### src/rtl/uart_rx_dev.sv
// uart_rx_dev: bus-side UART receiver. Deserialises 8N1 frames from rxd into a
// small FIFO and exposes DATA (sel=0) and STATUS (sel=1) registers with
// combinational read data.
// Build option: define UART_RX_PARITY_EN for 8E1 frames with a PARITY state and
// a PERR sticky flag; without it frames are 8N1 and PERR reads 0.
//
// state    | meaning
// ---------+-----------------------------------------------------------
// ST_IDLE  | line idle, waiting for a falling edge on rxd_s
// ST_START | counting to the start-bit centre, reject glitches there
// ST_DATA  | sampling 8 data bits LSB first at each bit centre
// ST_PARITY| sampling the even-parity bit (parity build only)
// ST_STOP  | sampling the stop bit; push the byte or flag a framing error
// ST_BREAK | stop bit was low, waiting for the line to return high
module uart_rx_dev #(
   parameter int XLEN         = 64,
   parameter int CLKS_PER_BIT = 16,
   parameter int FIFO_DEPTH   = 8
) (
   input  logic            clk,
   input  logic            rstn,
   input  logic            rxd,
   input  logic            cen,
   input  logic            wr,
   input  logic            sel,
   input  logic [7:0]      wdata,
   output logic [XLEN-1:0] rdata,
   output logic            error
);

   localparam int AW = $clog2(FIFO_DEPTH);
   localparam int PW = AW + 1;
   localparam int CW = $clog2(CLKS_PER_BIT);
   localparam logic [CW-1:0] CNT_HALF = CW'(CLKS_PER_BIT / 2 - 1);
   localparam logic [CW-1:0] CNT_FULL = CW'(CLKS_PER_BIT - 1);

   typedef enum logic [2:0] {
      ST_IDLE, ST_START, ST_DATA, ST_PARITY, ST_STOP, ST_BREAK
   } state_t;

   state_t          state, state_nxt;
   logic [CW-1:0]   cnt, cnt_nxt;
   logic [2:0]      idx, idx_nxt;
   logic [7:0]      shreg, shreg_nxt;
   logic            rxd_m, rxd_s;
   logic            push, ferr_set;
   logic            par_bad, par_bad_nxt, perr_set;

   logic [7:0]      mem [FIFO_DEPTH];
   logic [PW-1:0]   wptr, rptr, count;
   logic            empty, full, pop, push_ok, ovr_set;
   logic            ovr, ferr, perr;
   logic            stat_wr;
   logic            unused_wdata;

   // two-flop synchroniser for the asynchronous serial input
   always_ff @(posedge clk or negedge rstn) begin
      if (!rstn) begin
         rxd_m <= 1'b1;
         rxd_s <= 1'b1;
      end else begin
         rxd_m <= rxd;
         rxd_s <= rxd_m;
      end
   end

   // receive FSM state and datapath registers
   always_ff @(posedge clk or negedge rstn) begin
      if (!rstn) begin
         state   <= ST_IDLE;
         cnt     <= '0;
         idx     <= '0;
         shreg   <= '0;
         par_bad <= 1'b0;
      end else begin
         state   <= state_nxt;
         cnt     <= cnt_nxt;
         idx     <= idx_nxt;
         shreg   <= shreg_nxt;
         par_bad <= par_bad_nxt;
      end
   end

   // next-state, bit-centre sampling and push/error strobes
   always_comb begin
      state_nxt   = state;
      cnt_nxt     = cnt;
      idx_nxt     = idx;
      shreg_nxt   = shreg;
      par_bad_nxt = par_bad;
      push        = 1'b0;
      ferr_set    = 1'b0;
      perr_set    = 1'b0;
      case (state)
         ST_IDLE: begin
            if (!rxd_s) begin
               state_nxt = ST_START;
               cnt_nxt   = CNT_HALF;
            end
         end
         ST_START: begin
            if (cnt != '0) begin
               cnt_nxt = cnt - 1'b1;
            end else if (!rxd_s) begin
               state_nxt   = ST_DATA;
               cnt_nxt     = CNT_FULL;
               idx_nxt     = '0;
               par_bad_nxt = 1'b0;
            end else begin
               state_nxt = ST_IDLE;
            end
         end
         ST_DATA: begin
            if (cnt != '0) begin
               cnt_nxt = cnt - 1'b1;
            end else begin
               shreg_nxt = {rxd_s, shreg[7:1]};
               cnt_nxt   = CNT_FULL;
               if (idx == 3'd7) begin
`ifdef UART_RX_PARITY_EN
                  state_nxt = ST_PARITY;
`else
                  state_nxt = ST_STOP;
`endif
               end else begin
                  idx_nxt = idx + 1'b1;
               end
            end
         end
`ifdef UART_RX_PARITY_EN
         ST_PARITY: begin
            if (cnt != '0) begin
               cnt_nxt = cnt - 1'b1;
            end else begin
               // even parity: the parity bit equals the XOR of the data bits
               par_bad_nxt = rxd_s ^ (^shreg);
               perr_set    = rxd_s ^ (^shreg);
               cnt_nxt     = CNT_FULL;
               state_nxt   = ST_STOP;
            end
         end
`endif
         ST_STOP: begin
            if (cnt != '0) begin
               cnt_nxt = cnt - 1'b1;
            end else if (rxd_s) begin
               push      = ~par_bad;
               state_nxt = ST_IDLE;
            end else begin
               ferr_set  = 1'b1;
               state_nxt = ST_BREAK;
            end
         end
         ST_BREAK: begin
            if (rxd_s) state_nxt = ST_IDLE;
         end
         default: state_nxt = ST_IDLE;
      endcase
   end

   assign empty   = (wptr == rptr);
   assign full    = (wptr[AW] != rptr[AW]) && (wptr[AW-1:0] == rptr[AW-1:0]);
   assign count   = wptr - rptr;
   assign pop     = cen & ~wr & ~sel & ~empty;
   assign push_ok = push & (~full | pop);
   assign ovr_set = push & full & ~pop;
   assign stat_wr = cen & wr & sel;
   assign error   = cen & wr & ~sel;

   // FIFO storage; contents need no reset since empty gates every read
   always_ff @(posedge clk) begin
      if (push_ok) mem[wptr[AW-1:0]] <= shreg;
   end

   // FIFO pointers
   always_ff @(posedge clk or negedge rstn) begin
      if (!rstn) begin
         wptr <= '0;
         rptr <= '0;
      end else begin
         if (push_ok) wptr <= wptr + 1'b1;
         if (pop)     rptr <= rptr + 1'b1;
      end
   end

   // sticky flags, write-1-to-clear with set taking priority
   always_ff @(posedge clk or negedge rstn) begin
      if (!rstn) begin
         ovr  <= 1'b0;
         ferr <= 1'b0;
      end else begin
         ovr  <= ovr_set  | (ovr  & ~(stat_wr & wdata[2]));
         ferr <= ferr_set | (ferr & ~(stat_wr & wdata[3]));
      end
   end

`ifdef UART_RX_PARITY_EN
   // parity error sticky flag
   always_ff @(posedge clk or negedge rstn) begin
      if (!rstn) perr <= 1'b0;
      else       perr <= perr_set | (perr & ~(stat_wr & wdata[4]));
   end
   assign unused_wdata = ^{wdata[7:5], wdata[1:0]};
`else
   assign perr         = 1'b0;
   assign unused_wdata = ^{wdata[7:4], wdata[1:0], perr_set};
`endif

   // combinational read mux; zero when not selected or when the FIFO is empty
   always_comb begin
      rdata = '0;
      if (cen) begin
         if (!sel) begin
            if (!empty) begin
               rdata[7:0] = mem[rptr[AW-1:0]];
               rdata[8]   = 1'b1;
            end
         end else begin
            rdata[0]      = ~empty;
            rdata[1]      = full;
            rdata[2]      = ovr;
            rdata[3]      = ferr;
            rdata[4]      = perr;
            rdata[8 +: PW] = count;
         end
      end
   end

endmodule

### config.mk
export PLATFORM = ihp-sg13g2
export DESIGN_NAME = uart_rx_dev
export DESIGN_NICKNAME = d
export VERILOG_FILES = /design/src/rtl/uart_rx_dev.sv
export SDC_FILE = /design/constraint.sdc
export NUM_CORES = 1
export LEC_CHECK = 0
export ABC_AREA = 0
export BUFFER_PORTS_ARGS = -buffer_cell sg13g2_buf_2
export CAP_MARGIN = 20
export CORE_MARGIN = 20
export CORE_UTILIZATION = 45
export DETAILED_ROUTE_END_ITERATION = 10
export GPL_TIMING_DRIVEN = 1
export PLACE_DENSITY = 0.74
export RECOVER_POWER = 50
export SETUP_SLACK_MARGIN = 0.3
export SYNTH_ARGS = -nofsm -noshare
export SYNTH_HDL_FRONTEND = slang
export SYNTH_SLANG_ARGS = --single-unit
### constraint.sdc
create_clock -name clk -period 2.2 [get_ports clk]
set_clock_uncertainty 0.1 [all_clocks]
set_input_delay 0.22 -clock clk [delete_from_list [all_inputs] [get_ports clk]]
set_output_delay 0.22 -clock clk [all_outputs]
set_load 0.01 [all_outputs]
==> summary by stage, run 1 <==
Critical path
The critical path is of the reg -> out type. The largest individual stage delay along the critical path comes from the cell dfrbpq_1. The library cell appearing most often on the critical path is mux2_1. The instance count on the critical path is 6. For the worst flop-to-flop path, the logic depth is 6. The worst setup path is launched from a register. The worst flop-to-flop path startpoint is cnt[0]$_DFFE_PN0P_. In this run the critical register-to-register path is captured at mem[2][1]$_DFFE_PP_.

The data arrival at the endpoint of the critical path is around 1.5 ns. The top fanout value on the critical path is 8. The critical path contains buffers and inverters numbering 2 combined. Setup slack on the worst reg-to-reg path comes out at 0.41 ns.

For the worst setup path, the data required time is around 1.9 ns. The kind of end point of the critical path is a primary output. The cell type group with the largest total delay on the critical path is multiplexers.

The delay contributed by the slowest stage of the critical path is about 0.28 ns. The critical path goes through buf_4 > mux4_1 > mux2_1 > mux2_1 > and2_1 > buf_2.

Run status
The final reports fail on fanout limit. The run finished, with violations left.

Die
The overall die area is 0.0328 sq mm. In this run the core area contains 36 standard-cell rows. The total core area is 0.0191 sq mm. The initial utilization of the core area, before any placement, comes to around 47%. Pin placement for this block handled between 70 and 80 I/O pins. The count of inserted tapcells is 0. The die is ~180 microns tall. Measured along the x axis, the die boundary spans 181 microns.

Hold path
The endpoint with the worst hold slack is ferr$_DFF_PN0_. The tightest min-delay check is of the in -> reg type. The worst hold path begins at wdata[3]. The number of cells traversed by the worst hold path is 4.

Global route
In the global route stage, overall resource usage came out at under 10%. The number of antenna violations at the first check in global routing is 0. The maximum number of pins on one net before global-route repair is 17. The via count of the first global-routing pass is around 3,300.

Summed over all layers, the global routing overflow is 0. The first global-routing pass estimated about 23 mm of wire.

Pwr
The cell area power density is approximately 480 mW/mm^2. The worst-case IR drop observed on VDD is approximately 0.014 V. The total power of the final layout is 4950 uW. The leakage power is between 0.6 and 0.7 uW.

STA
The relative slew slack is 86.6%. The number of max-fanout violations in the final report was 1. The slew at the pin with the worst max-slew slack is between 0.3 and 0.4 ns. The share of the clock period used by the worst path is roughly 82%. Setup violations remaining at the end of the flow were counted as 0.

The maximum clock frequency is between 500 and 600 MHz. The final-report max-slew violation count is 0. The worst path in the final design needs a cycle of approximately 1.8 ns, including I/O delays and setup. The final hold violation count is 0. After routing, the total negative slack on setup checks comes to 0 ns.

The final worst setup slack is 0.386 ns. Setup repair after global routing left no endpoint under its margin.

Synth
After synthesis the netlist holds a flip-flop and latch count of 94. The Yosys warning count is 1. Synthesis produced 431 cells. The post-synthesis cell type count is 32. The most used flip-flop cell after synthesis is dfrbpq_1. After synthesis the cells add up to approximately 0.009 sq mm.

A synthesized cell averages 20.8 sq um. Sequential elements use between 50% and 60% of the synthesized area.

Final layout
The area growth from synthesis to layout is 14.5%. The post-route standard cell area excluding fillers is 0.0103 sq mm. The number of inserted diodes is 0. In the final layout, the share of cells above drive strength 1 is about a tenth.

The net count of the finished layout is 550.

Placement
Summed over all nets, the half-perimeter wirelength after detailed placement is roughly 11 mm. In this run the cell area measured after placement is between 0.009 and 0.01 sq mm. At the placement stage, the worst setup path has a slack of about 0.23 ns. At the end of routability-driven placement, the weighted congestion stood at 0.546. The number of port buffers is 20.

Clock tree
The number of buffers on the longest clock path is 2. TritonCTS built the clock tree. The clock net in this run drives a total of 94 sinks. The clock root buffer is buf_8. In this run, CTS created clock tree buffers numbering 17.

The H-tree was split into 4 levels. Clock-pin slew was measured on the worst setup and hold paths at roughly 0.030 ns. Clock latency on the worst-skew pair, taken at its later pin, is about 0.3 ns.

Routing
The detailed-route DRC error count is 0. The detailed router's first-iteration violation count is 136. The post-detailed-route via-to-cell ratio is 5.76.

The total wirelength of the detailed-routed design is 14.9 mm. The number of vias after detailed routing is 3,088. The number of routed nets with antenna violations is 0.

After detailed routing, the average wire length per cell comes to 27.8 microns. The first detailed-routing pass took 4 iterations.

Run
The tool flagged a number of max-cap violations equal to 0.
cell usage after synthesis (2+ instances only):
cell type / n / area share (%)
dfrbpq_1: 94 / 51
mux2_1: 77 / 16
buf_1: 63 / 5.1
a21oi_1: 19 / 1.9
mux4_1: 16 / 6.8
nor2_1: 16 / 1.3
nand2_1: 15 / 1.2
xnor2_1: 14 / 2.3
inv_1: 11 / 0.67
nand3_1: 11 / 1.1
o21ai_1: 11 / 1.1
and2_1: 10 / 1.0
buf_2: 10 / 1.0
buf_4: 10 / 1.6
nor2b_1: 9 / 0.91
nand4_1: 8 / 0.97
buf_8: 6 / 1.6
a21o_1: 5 / 0.71
nor4_2: 5 / 1.2
nand2b_1: 4 / 0.40
nor3_1: 4 / 0.40
and3_1: 2 / 0.28
or4_1: 2 / 0.32
power breakdown:
| part | internal (uW) | total, uW | switching (uW) |
|---|---|---|---|
| registers | 2420 | 2490 | 64.4 |
| clock network | 1090 | 1590 | 502 |
| logic | 510 | 873 | 362 |
| total | 4020 | 4950 | 928 |
state kept, by name (all words and copies together) (netlist names):
register,flops
state,3
rptr,4
idx,3
wptr,4
mem,64
rxd_s,1
ovr,1
cnt,4
shreg,8
rxd_m,1
ferr,1
kinds of logic (layout without fill, tap and decap cells):
logic type	count (synthesis)	after routing	share of synthesized area, %
buffers and inverters	100	91	9.98
DFF	94	94	51.4
muxes	93	93	22.4
and+or+nand+nor	92	92	9.94
AOI/OAI and AO/OA	35	35	3.74
xor gates and xnor gates	15	15	2.43
other	2	116	0.162
metal layers:
layer / share of wire [%] / up-vias / GRT usage [%] / wire (microns)
Metal1: - / 1622 / - / -
Metal2: 54 / 1407 / 16.3 / 8110
Metal3: 43 / 59 / 9.34 / 6420
Metal4: 2.6 / 0 / 0.0818 / 383
Metal5: 0 / - / 0 / 0
worst max-delay path by stage:
stage,start,end,slack (ns)
2_1_floorplan,cnt[0]$_DFFE_PN0P_,mem[2][1]$_DFFE_PP_,0.64
3_5_place_dp,cnt[0]$_DFFE_PN0P_,mem[1][4]$_DFFE_PP_,0.23
4_1_cts,rptr[1]$_DFFE_PN0P_,rdata[1],0.27
5_1_grt,rptr[1]$_DFFE_PN0P_,rdata[1],0.31
3_3_place_gp,cnt[0]$_DFFE_PN0P_,mem[1][5]$_DFFE_PP_,0.27
6_report,rptr[0]$_DFFE_PN0P_,rdata[1],0.39
final cells by class:
type                            count  area [sq um]
Fill cell                         993          8880
Sequential cell                    94          4610
Multi-Input combinational cell    235          3450
Tie cell                          116           842
Clock buffer                       17           749
Timing Repair Buffer               61           544
Inverter                           11          59.9
Clock inverter                      2          10.9
cell usage in the layout (no fill, tap or decap), types with 8 or more instances in the layout:
cell type	synthesis	final
buf_16	0	16
inv_1	11	13
mux4_1	16	16
buf_1	63	32
tielo	1	52
and2_1	10	10
nor2b_1	9	10
nand4_1	8	8
dfrbpq_1	94	93
o21ai_1	11	11
a21oi_1	19	19
mux2_1	77	77
nand2_1	15	14
buf_2	10	24
tiehi	1	64
xnor2_1	14	14
nor2_1	16	16
nand3_1	11	11
what timing repair did:
item,4_1_cts,5_1_grt
pin swaps,1,0
hold buffers,2,0
setup buffers,1,3
resized for setup,6,5
hold endpoints to repair,3,0
setup endpoints to repair,13,11
worst reg2reg max path, delay by kind of cell, from the launching register on:
| family | cells | stage delay, ns |
|---|---|---|
| buffers and inverters | 1 | 0.24 |
| and+or+nand+nor | 3 | 0.66 |
| AOI/OAI and AO/OA | 1 | 0.23 |
| muxes | 1 | 0.20 |
| DFF | 1 | 0.22 |
metrics by stage:
stage / hold slack (ns) / instances / utilization, %
after floorplan: 0.0836 / 545 / -
after global routing: 0.0684 / 536 / 53.6
final: 0.0918 / 536 / 53.6
after CTS: 0.0783 / 533 / 53.4
after global placement: 0.0858 / 511 / 49.1
after detailed placement: 0.0853 / 511 / 49.1
Note: power is estimated with default switching activity, not from simulation.
==> run 2: changes to the inputs <==
==> constraint.sdc (replaced) <==
create_clock -name clk -period 1.8 [get_ports clk]
set_clock_uncertainty 0.1 [all_clocks]
set_input_delay 0.18 -clock clk [delete_from_list [all_inputs] [get_ports clk]]
set_output_delay 0.18 -clock clk [all_outputs]
set_load 0.01 [all_outputs]
==> summary by stage, run 2 (synthesis gave the netlist of run 1 again) <==
Run status
Outcome: finished with violations (unchanged). Violations in the final reports: fanout limit (unchanged).

Global route
The via count of the first global-routing pass is 3,444 (was 3,325). The number of antenna violations at the first check in global routing was 0 (unchanged). The global-route congestion overflow total is 0 (unchanged).

The maximum number of pins on one net before global-route repair was 17 (unchanged). The global-route wire length before repair came to 24.5 mm (was 23.1 mm). The overall routing resource usage is 6.61% (was 6.22%).

Clock tree
The later-pin clock latency in the skew report is 0.30 ns (about the same). The CTS tree is built (unchanged). The CTS clock-pin slew for the worst setup and hold paths was 0.03 ns (about the same). The clock root buffer is buf_8 (unchanged). The number of buffers added by the clock tree synthesis step is 17 (unchanged). The TritonCTS sink count came to 94 (unchanged). The number of buffers on the longest clock path is 2 (unchanged). The number of H-tree levels was 4 (unchanged).

Die
The die extent in y came to 181 microns (unchanged). The total core area was 0.0191 sq mm (unchanged). The placement row count is 36 (unchanged). The starting utilization of the core area was 46.8% (unchanged). The floorplan die width was 181 microns (unchanged). The overall die area is 0.0328 sq mm (unchanged). The count of boundary I/O pins is 79 (unchanged). The count of inserted tapcells is 0 (unchanged).

Critical path
The class of the most critical setup path is reg -> out (unchanged). The worst endpoint required time is 1.52 ns (was 1.88 ns). The top fanout value on the critical path came to 6 (was 8). The first element of the critical path is rptr[0]$_DFFE_PN0P_ (unchanged). The slack of the worst reg-to-reg path is 0.17 ns (was 0.41 ns). The data arrival at the endpoint of the critical path is 1.37 ns (was 1.49 ns). The delay contributed by the slowest stage of the critical path is 0.25 ns (was 0.28 ns). The last element of the critical path was rdata[1] (unchanged). The slowest cell on the critical path is dfrbpq_1 (unchanged). The kind of end point of the critical path was a primary output (unchanged).

Crit path cell chain: buf_8 > mux4_1 > mux2_1 > mux2_1 > and2_1 > buf_2 (was buf_4 > mux4_1 > mux2_1 > mux2_1 > and2_1 > buf_2). The worst flop-to-flop path startpoint is rptr[0]$_DFFE_PN0P_ (was cnt[0]$_DFFE_PN0P_). The end of the worst register-to-register path is mem[0][0]$_DFFE_PP_ (was mem[2][1]$_DFFE_PP_). The kind of start point of the critical path was a register (unchanged). The number of cells traversed by the worst register-to-register path came to 8 (was 6). The library cell appearing most often on the critical path is mux2_1 (unchanged).

Final layout
The area occupied by multi-input gates is 0.00351 sq mm (was 0.00345 sq mm). The fill cell instance count of the final layout is 923 (was 993). The fraction of final layout cells sized beyond drive strength 1 is 15.3% (was 9.70%).

Commonest non-fill, non-tap cells in the layout: dfrbpq_1, mux2_1, tiehi (unchanged). The final design utilization was 57.6% (was 53.6%). The footprint of the flip-flops and latches was 0.00461 sq mm (about the same). The area growth from synthesis to final layout is 22.9% (was 14.5%). The count of nets after finishing was 597 (was 550).

The most frequent standard cell in the layout excluding fill and tap cells is dfrbpq_1 (unchanged). The number of inserted diodes is 0 (unchanged). The non-filler instance count after layout is 583 (was 536). The flip-flop count of the largest register after layout is 64 (unchanged).

Pwr
The cell area power density came to 587 mW/mm^2 (was 483 mW/mm^2). The leakage power is 0.594 uW (was 0.620 uW). The maximum vdd drop is 0.00429 V (was 0.0145 V).

Hold path
The type of the tightest min-delay check was in -> reg (unchanged).

STA
The smallest clock period supported by the final layout is computed as between 1.5 and 2 ns. The slew at the pin with the worst max-slew slack is 0.318 ns (was 0.335 ns). The final-report max-slew violation count is 0 (unchanged). The worst hold slack after final layout came to 0.0611 ns (was 0.0918 ns).

The number of max-fanout violations in the final report is 1 (unchanged). The final hold violation count is 0 (unchanged). The share of the clock period used by the worst path is 91.6%. Setup repair after global routing missed its margin: yes (was no).

The total setup violations reported at the end of the flow is 0 (unchanged). The final setup TNS came to 0 ns (unchanged). For this run, the top clock speed supported by timing is between 600 and 700 MHz.

The relative slew slack came to 87.3% (was 86.6%).

Routing
The detailed-route DRC error count is 0 (unchanged). The number of optimization iterations in the first detailed-route pass is 4 (unchanged). The post-detailed-route via-to-cell ratio came to 5.78 (was 5.76). The total wirelength of the detailed-routed design is 16.3 mm (was 14.9 mm). The detailed router's first-iteration violation count is 219 (was 136). The number of vias after detailed routing is 3,370 (was 3,088). The number of routed nets with antenna violations came to 0 (unchanged).

The mean routed wirelength per cell came to 28.0 microns (was 27.8 microns).

Placement
The routability congestion estimate from global placement is 0.549 (was 0.546). The number of port buffers is 20 (unchanged). The placed wire-length estimate after detailed placement came to 11.3 mm (was 11.1 mm). The number of placed instances, taps included is 520 (was 511).

Run
The reported max-cap violation count was 0 (unchanged).
[run 2: cell count changes in the layout (fill, tap and decap cells not counted), moves of 2 or more]
| cell | before | now |
|---|---|---|
| buf_1 | 32 | 59 |
| nor2_2 | 0 | 4 |
| nor2_1 | 16 | 12 |
| buf_8 | 3 | 19 |
| dfrbpq_2 | 1 | 4 |
| dfrbpq_1 | 93 | 90 |
| buf_2 | 24 | 26 |
| buf_16 | 16 | 18 |
| a21oi_1 | 19 | 12 |
| a21oi_2 | 0 | 7 |
[run 2: final cells by class]
cell class,instances,share of cell area (%)
tie,116,7.64
sequential,94,41.9
multi-input combinational,235,31.9
inverter,11,0.544
clock inverter,2,0.0988
timing repair buffer,108,11.1
clock buffer,17,6.80
[run 2: timing repair]
action | CTS | global route
hold endpoints to repair | 4 | 0
endpoints found under the setup margin | 76 | 70
gates resized for setup | 52 | 24
pin swaps | 13 | 11
setup buffers | 26 | 16
hold buffers | 2 | 0
[run 2: critical path, delay by kind of cell (launching register included)]
family,cells,cell delay (ns)
flops,1,0.25
simple gates,1,0.09
mux,3,0.52
buf+inv,2,0.21
[run 2: layer usage]
layer / part of all wire [%] / vias to the layer above / wire, microns / track usage (%)
Metal1: - / 1713 / - / -
Metal3: 43 / 79 / 7000 / 9.99
Metal5: 0 / - / 0 / 0
Metal4: 2.7 / 0 / 436 / 0.245
Metal2: 54 / 1578 / 8890 / 17.1
[run 2: stage by stage]
| step | cell area [sq um] | total power (uW) | setup WS [ns] |
|---|---|---|---|
| CTS | 10800 | 6280 | 0.160 |
| finish | 11000 | 6470 | 0.152 |
| detailed placement | 9470 | 4090 | -0.0734 |
| global route | 11000 | 6640 | 0.0636 |
| floorplan | 9810 | 3940 | 0.270 |
| global placement | 9470 | 4060 | -0.00782 |
[run 2: worst min path at each step]
stage / startpoint / slack (ns) / cells past startpoint / to
final: wdata[2] / 0.06 / 3 / ovr$_DFF_PN0_
after global routing: wdata[2] / 0.03 / 3 / ovr$_DFF_PN0_
after CTS: wdata[3] / 0.04 / 4 / ferr$_DFF_PN0_
after detailed placement: rxd_m$_DFF_PN1_ / 0.09 / 0 / rxd_s$_DFF_PN1_
after global placement: rxd_m$_DFF_PN1_ / 0.09 / 0 / rxd_s$_DFF_PN1_
after floorplan: rxd_m$_DFF_PN1_ / 0.08 / 0 / rxd_s$_DFF_PN1_
[run 2: power breakdown]
| part | internal [uW] | switching [uW] |
|---|---|---|
| Sequential | 2960 | 49.3 |
| Clock | 1330 | 616 |
| Combinational | 898 | 610 |
| Total | 5190 | 1280 |
==> run 3: changes to the inputs <==
--- a/config.mk
+++ b/config.mk
@@ -5,7 +5,7 @@
 export SDC_FILE = /design/constraint.sdc
 export NUM_CORES = 1
 export LEC_CHECK = 0
-export ABC_AREA = 0
+export ABC_AREA = 1
 export BUFFER_PORTS_ARGS = -buffer_cell sg13g2_buf_2
 export CAP_MARGIN = 20
 export CORE_MARGIN = 20
==> summary by stage, run 3 <==
Run status
Outcome: finished with violations (unchanged). Violations in the final reports: fanout limit (unchanged).

Synth
The mean instance size in the synthesized netlist is 15.2 sq um (was 20.8 sq um). The share of Yosys cell area claimed by the top area cell type is 51.4% (about the same). The post-synthesis instance area is 0.00896 sq mm (about the same).

The number of storage elements in the synthesis netlist was 94 (unchanged). The post-synthesis cell type count was 28 (was 32). The Yosys warning count is 1 (unchanged). The library cell with the highest instance count after synthesis was nand2_1 (was dfrbpq_1). Synth area leaders: dfrbpq_1, nand2_1, o21ai_1 (was dfrbpq_1, mux2_1, mux4_1). The cell count after synthesis was 591 (was 431).

The fraction of the yosys area taken by sequential cells is 51.4% (about the same). The top flip-flop cell by instance count after synthesis is dfrbpq_1 (unchanged). The biggest area consumer among synthesized cells was dfrbpq_1 (unchanged). Top post-synthesis cells by count: nand2_1, dfrbpq_1, o21ai_1, buf_1, inv_1 (was dfrbpq_1, mux2_1, buf_1, a21oi_1).

Pwr
The cell area power density was 567 mW/mm^2 (was 587 mW/mm^2). The leakage power is 0.568 uW (was 0.594 uW). The maximum vdd drop is 0.0109 V (was 0.00429 V). The total power of the final layout is 6390 uW (was 6470 uW).

Final layout
The most frequent standard cell in the layout excluding fill and tap cells was dfrbpq_1 (unchanged). The fill cell instance count of the final layout was 970 (was 923). Commonest non-fill, non-tap cells in the layout: dfrbpq_1, o21ai_1, nand2_1 (was dfrbpq_1, mux2_1, tiehi). The flip-flop count of the largest register after layout is 64 (unchanged). The post-route standard cell area excluding fillers is 0.0113 sq mm (was 0.0110 sq mm).

The number of inserted diodes is 0 (unchanged). The final design utilization was 58.9% (was 57.6%). The area occupied by multi-input gates is 0.00353 sq mm (was 0.00351 sq mm). The count of nets after finishing is 770 (was 597).

The footprint of the flip-flops and latches is 0.00461 sq mm (about the same). The fraction of final layout cells sized beyond drive strength 1 was 20.2% (was 15.3%). The area growth from synthesis to final layout is 25.8% (was 22.9%).

Die
The starting utilization of the core area was 46.8% (about the same). The die extent in y was 181 microns (about the same). The count of inserted tapcells is 0 (unchanged). The total core area is 0.0191 sq mm (unchanged).

The placement row count was 36 (unchanged). The floorplan die width is 181 microns (about the same). The overall die area is 0.0328 sq mm (about the same). The count of boundary I/O pins is 79 (unchanged).

Routing
The total wirelength of the detailed-routed design is 17.9 mm (was 16.3 mm). The number of vias after detailed routing is 4,332 (was 3,370). The mean routed wirelength per cell was 23.7 microns (was 28.0 microns). The total Metal4 wirelength after detailed routing came to 1.00 mm (was 436 microns). The detailed-routed wire length on Metal3 was 7.16 mm (was 7.00 mm). The detailed-route DRC error count is 0 (unchanged). The detailed router's first-iteration violation count is 258 (was 219). The highest metal layer with signal wires was Metal5 (was Metal4).

The wire length on Metal2 came to 9.77 mm (was 8.89 mm). The number of routed nets with antenna violations came to 0 (unchanged). The number of optimization iterations in the first detailed-route pass is 4 (unchanged). The post-detailed-route via-to-cell ratio is 5.73 (was 5.78).

STA
The final critical-path required period is 1.66 ns (was 1.65 ns). The relative slew slack is 84.1% (was 87.3%). The final hold violation count is 0 (unchanged). The final setup TNS is 0 ns (unchanged). The number of max-fanout violations in the final report was 1 (unchanged).

The final-report max-slew violation count is 0 (unchanged). The slew at the pin with the worst max-slew slack is 0.399 ns (was 0.318 ns). The worst hold slack after final layout is 0.0170 ns (was 0.0611 ns). The maximum clock frequency is 601 MHz (was 607 MHz). The total setup violations reported at the end of the flow came to 0 (unchanged). Setup repair after global routing missed its margin: yes (unchanged).

The share of the clock period used by the worst path is 92.5% (was 91.6%).

Clock tree
The CTS tree is built (unchanged). The later-pin clock latency in the skew report was 0.30 ns (about the same). The number of buffers on the longest clock path came to 2 (unchanged). The number of H-tree levels is 4 (unchanged). The CTS clock-pin slew for the worst setup and hold paths came to 0.03 ns (about the same).

The TritonCTS sink count is 94 (unchanged). The number of buffers added by the clock tree synthesis step is 17 (unchanged). The clock root buffer is buf_8 (unchanged).

Global route
The global-route wire length before repair was 26.6 mm (was 24.5 mm). The global-route congestion overflow total is 0 (unchanged). The overall routing resource usage is 7.09% (was 6.61%). The maximum number of pins on one net before global-route repair came to 17 (unchanged).

The via count of the first global-routing pass is 4,029 (was 3,444). The number of antenna violations at the first check in global routing is 0 (unchanged).

Critical path
The top fanout value on the critical path is 5 (was 6). The worst flop-to-flop path startpoint is cnt[0]$_DFFE_PN0P_ (was rptr[0]$_DFFE_PN0P_). The worst endpoint required time is 1.87 ns (was 1.52 ns). The class of the most critical setup path is reg -> reg (was reg -> out). The data arrival at the endpoint of the critical path came to 1.73 ns (was 1.37 ns). The slack of the worst reg-to-reg path is 0.14 ns (was 0.17 ns).

The kind of end point of the critical path is a register (was primary output). The number of cells traversed by the worst register-to-register path is 10 (was 8). The end of the worst register-to-register path is mem[3][3]$_DFFE_PP_ (was mem[0][0]$_DFFE_PP_). The kind of start point of the critical path is a register (unchanged).

Hold path
The number of cells traversed by the worst hold path is 3 (unchanged). The endpoint with the worst hold slack is rptr[0]$_DFFE_PN0P_ (was ovr$_DFF_PN0_). The worst hold path startpoint is wr (was wdata[2]). The type of the tightest min-delay check is in -> reg (unchanged).

Run
The reported max-cap violation count is 0 (unchanged).

Placement
The routability congestion estimate from global placement came to 0.526 (was 0.549). The placed wire-length estimate after detailed placement is 12.7 mm (was 11.3 mm). The number of port buffers is 20 (unchanged). The cell area after placement came to 0.00953 sq mm (was 0.00947 sq mm).
## run 3: kinds of logic (layout without fill, tap and decap cells)
group                  count (synthesis)  count (layout)  share of synthesized area [%]
XOR/XNOR                              10              10                           1.62
AO/OA/AOI/OAI                        114             114                           12.1
buffers and inverters                126             177                           11.4
other                                  2             116                          0.162
AND/OR/NAND/NOR                      245             245                           23.3
flip-flops                            94              94                           51.4
## run 3: what timing repair did
action,in CTS,in global routing
gates resized for setup,45,88
pin swaps,14,17
setup endpoints to repair,65,75
setup buffers,17,30
hold buffers,2,0
hold endpoints to repair,2,0
## run 3: metal layers
metal	vias up	GRT usage, %
Metal1	2192	-
Metal4	4	0.204
Metal2	1960	18.8
Metal3	176	10.4
Metal5	-	0
## run 3: where the power goes
group | switching [uW] | total [uW] | internal (uW)
Combinational | 858 | 1390 | 531
Sequential | 72.5 | 3060 | 2990
Clock | 611 | 1940 | 1330
## run 3: worst max-delay path by stage
stage	startpoint	to	slack, ns	depth (start not counted)
floorplan	rptr[0]$_DFFE_PN0P_	mem[0][7]$_DFFE_PP_	0.44	10
global placement	state[1]$_DFFE_PN0P_	mem[5][5]$_DFFE_PP_	0.22	9
detailed placement	state[0]$_DFFE_PN0P_	mem[5][7]$_DFFE_PP_	0.15	9
CTS	rptr[0]$_DFFE_PN0P_	rdata[6]	0.25	7
global route	cnt[0]$_DFFE_PN0P_	mem[3][3]$_DFFE_PP_	0.007	10
finish	cnt[0]$_DFFE_PN0P_	mem[3][3]$_DFFE_PP_	0.14	10
## run 3: critical path, stage by stage, from the launching register on
cell and delay (ns):
dfrbpq_1 0.18, nor2_1 0.12, nand3_1 0.17, nor2_2 0.11, nand2_2 0.07, buf_1 0.10
nor2_1 0.20, nand2_2 0.19, buf_1 0.13, buf_1 0.08, o21ai_1 0.08
## run 3: per-stage QoR
stage	setup WS, ns	cells
4_1_cts	0.247	726
6_report	0.135	756
5_1_grt	0.00653	756
3_3_place_gp	0.223	688
3_5_place_dp	0.154	688
2_1_floorplan	0.442	705
## run 3: layout make-up
class / count / share of cell area (%)
Clock buffer: 17 / 6.64
Multi-Input combinational cell: 369 / 31.3
Sequential cell: 94 / 40.9
Tie cell: 116 / 7.46
Timing Repair Buffer: 112 / 11.2
Clock inverter: 2 / 0.0965
Inverter: 46 / 2.38
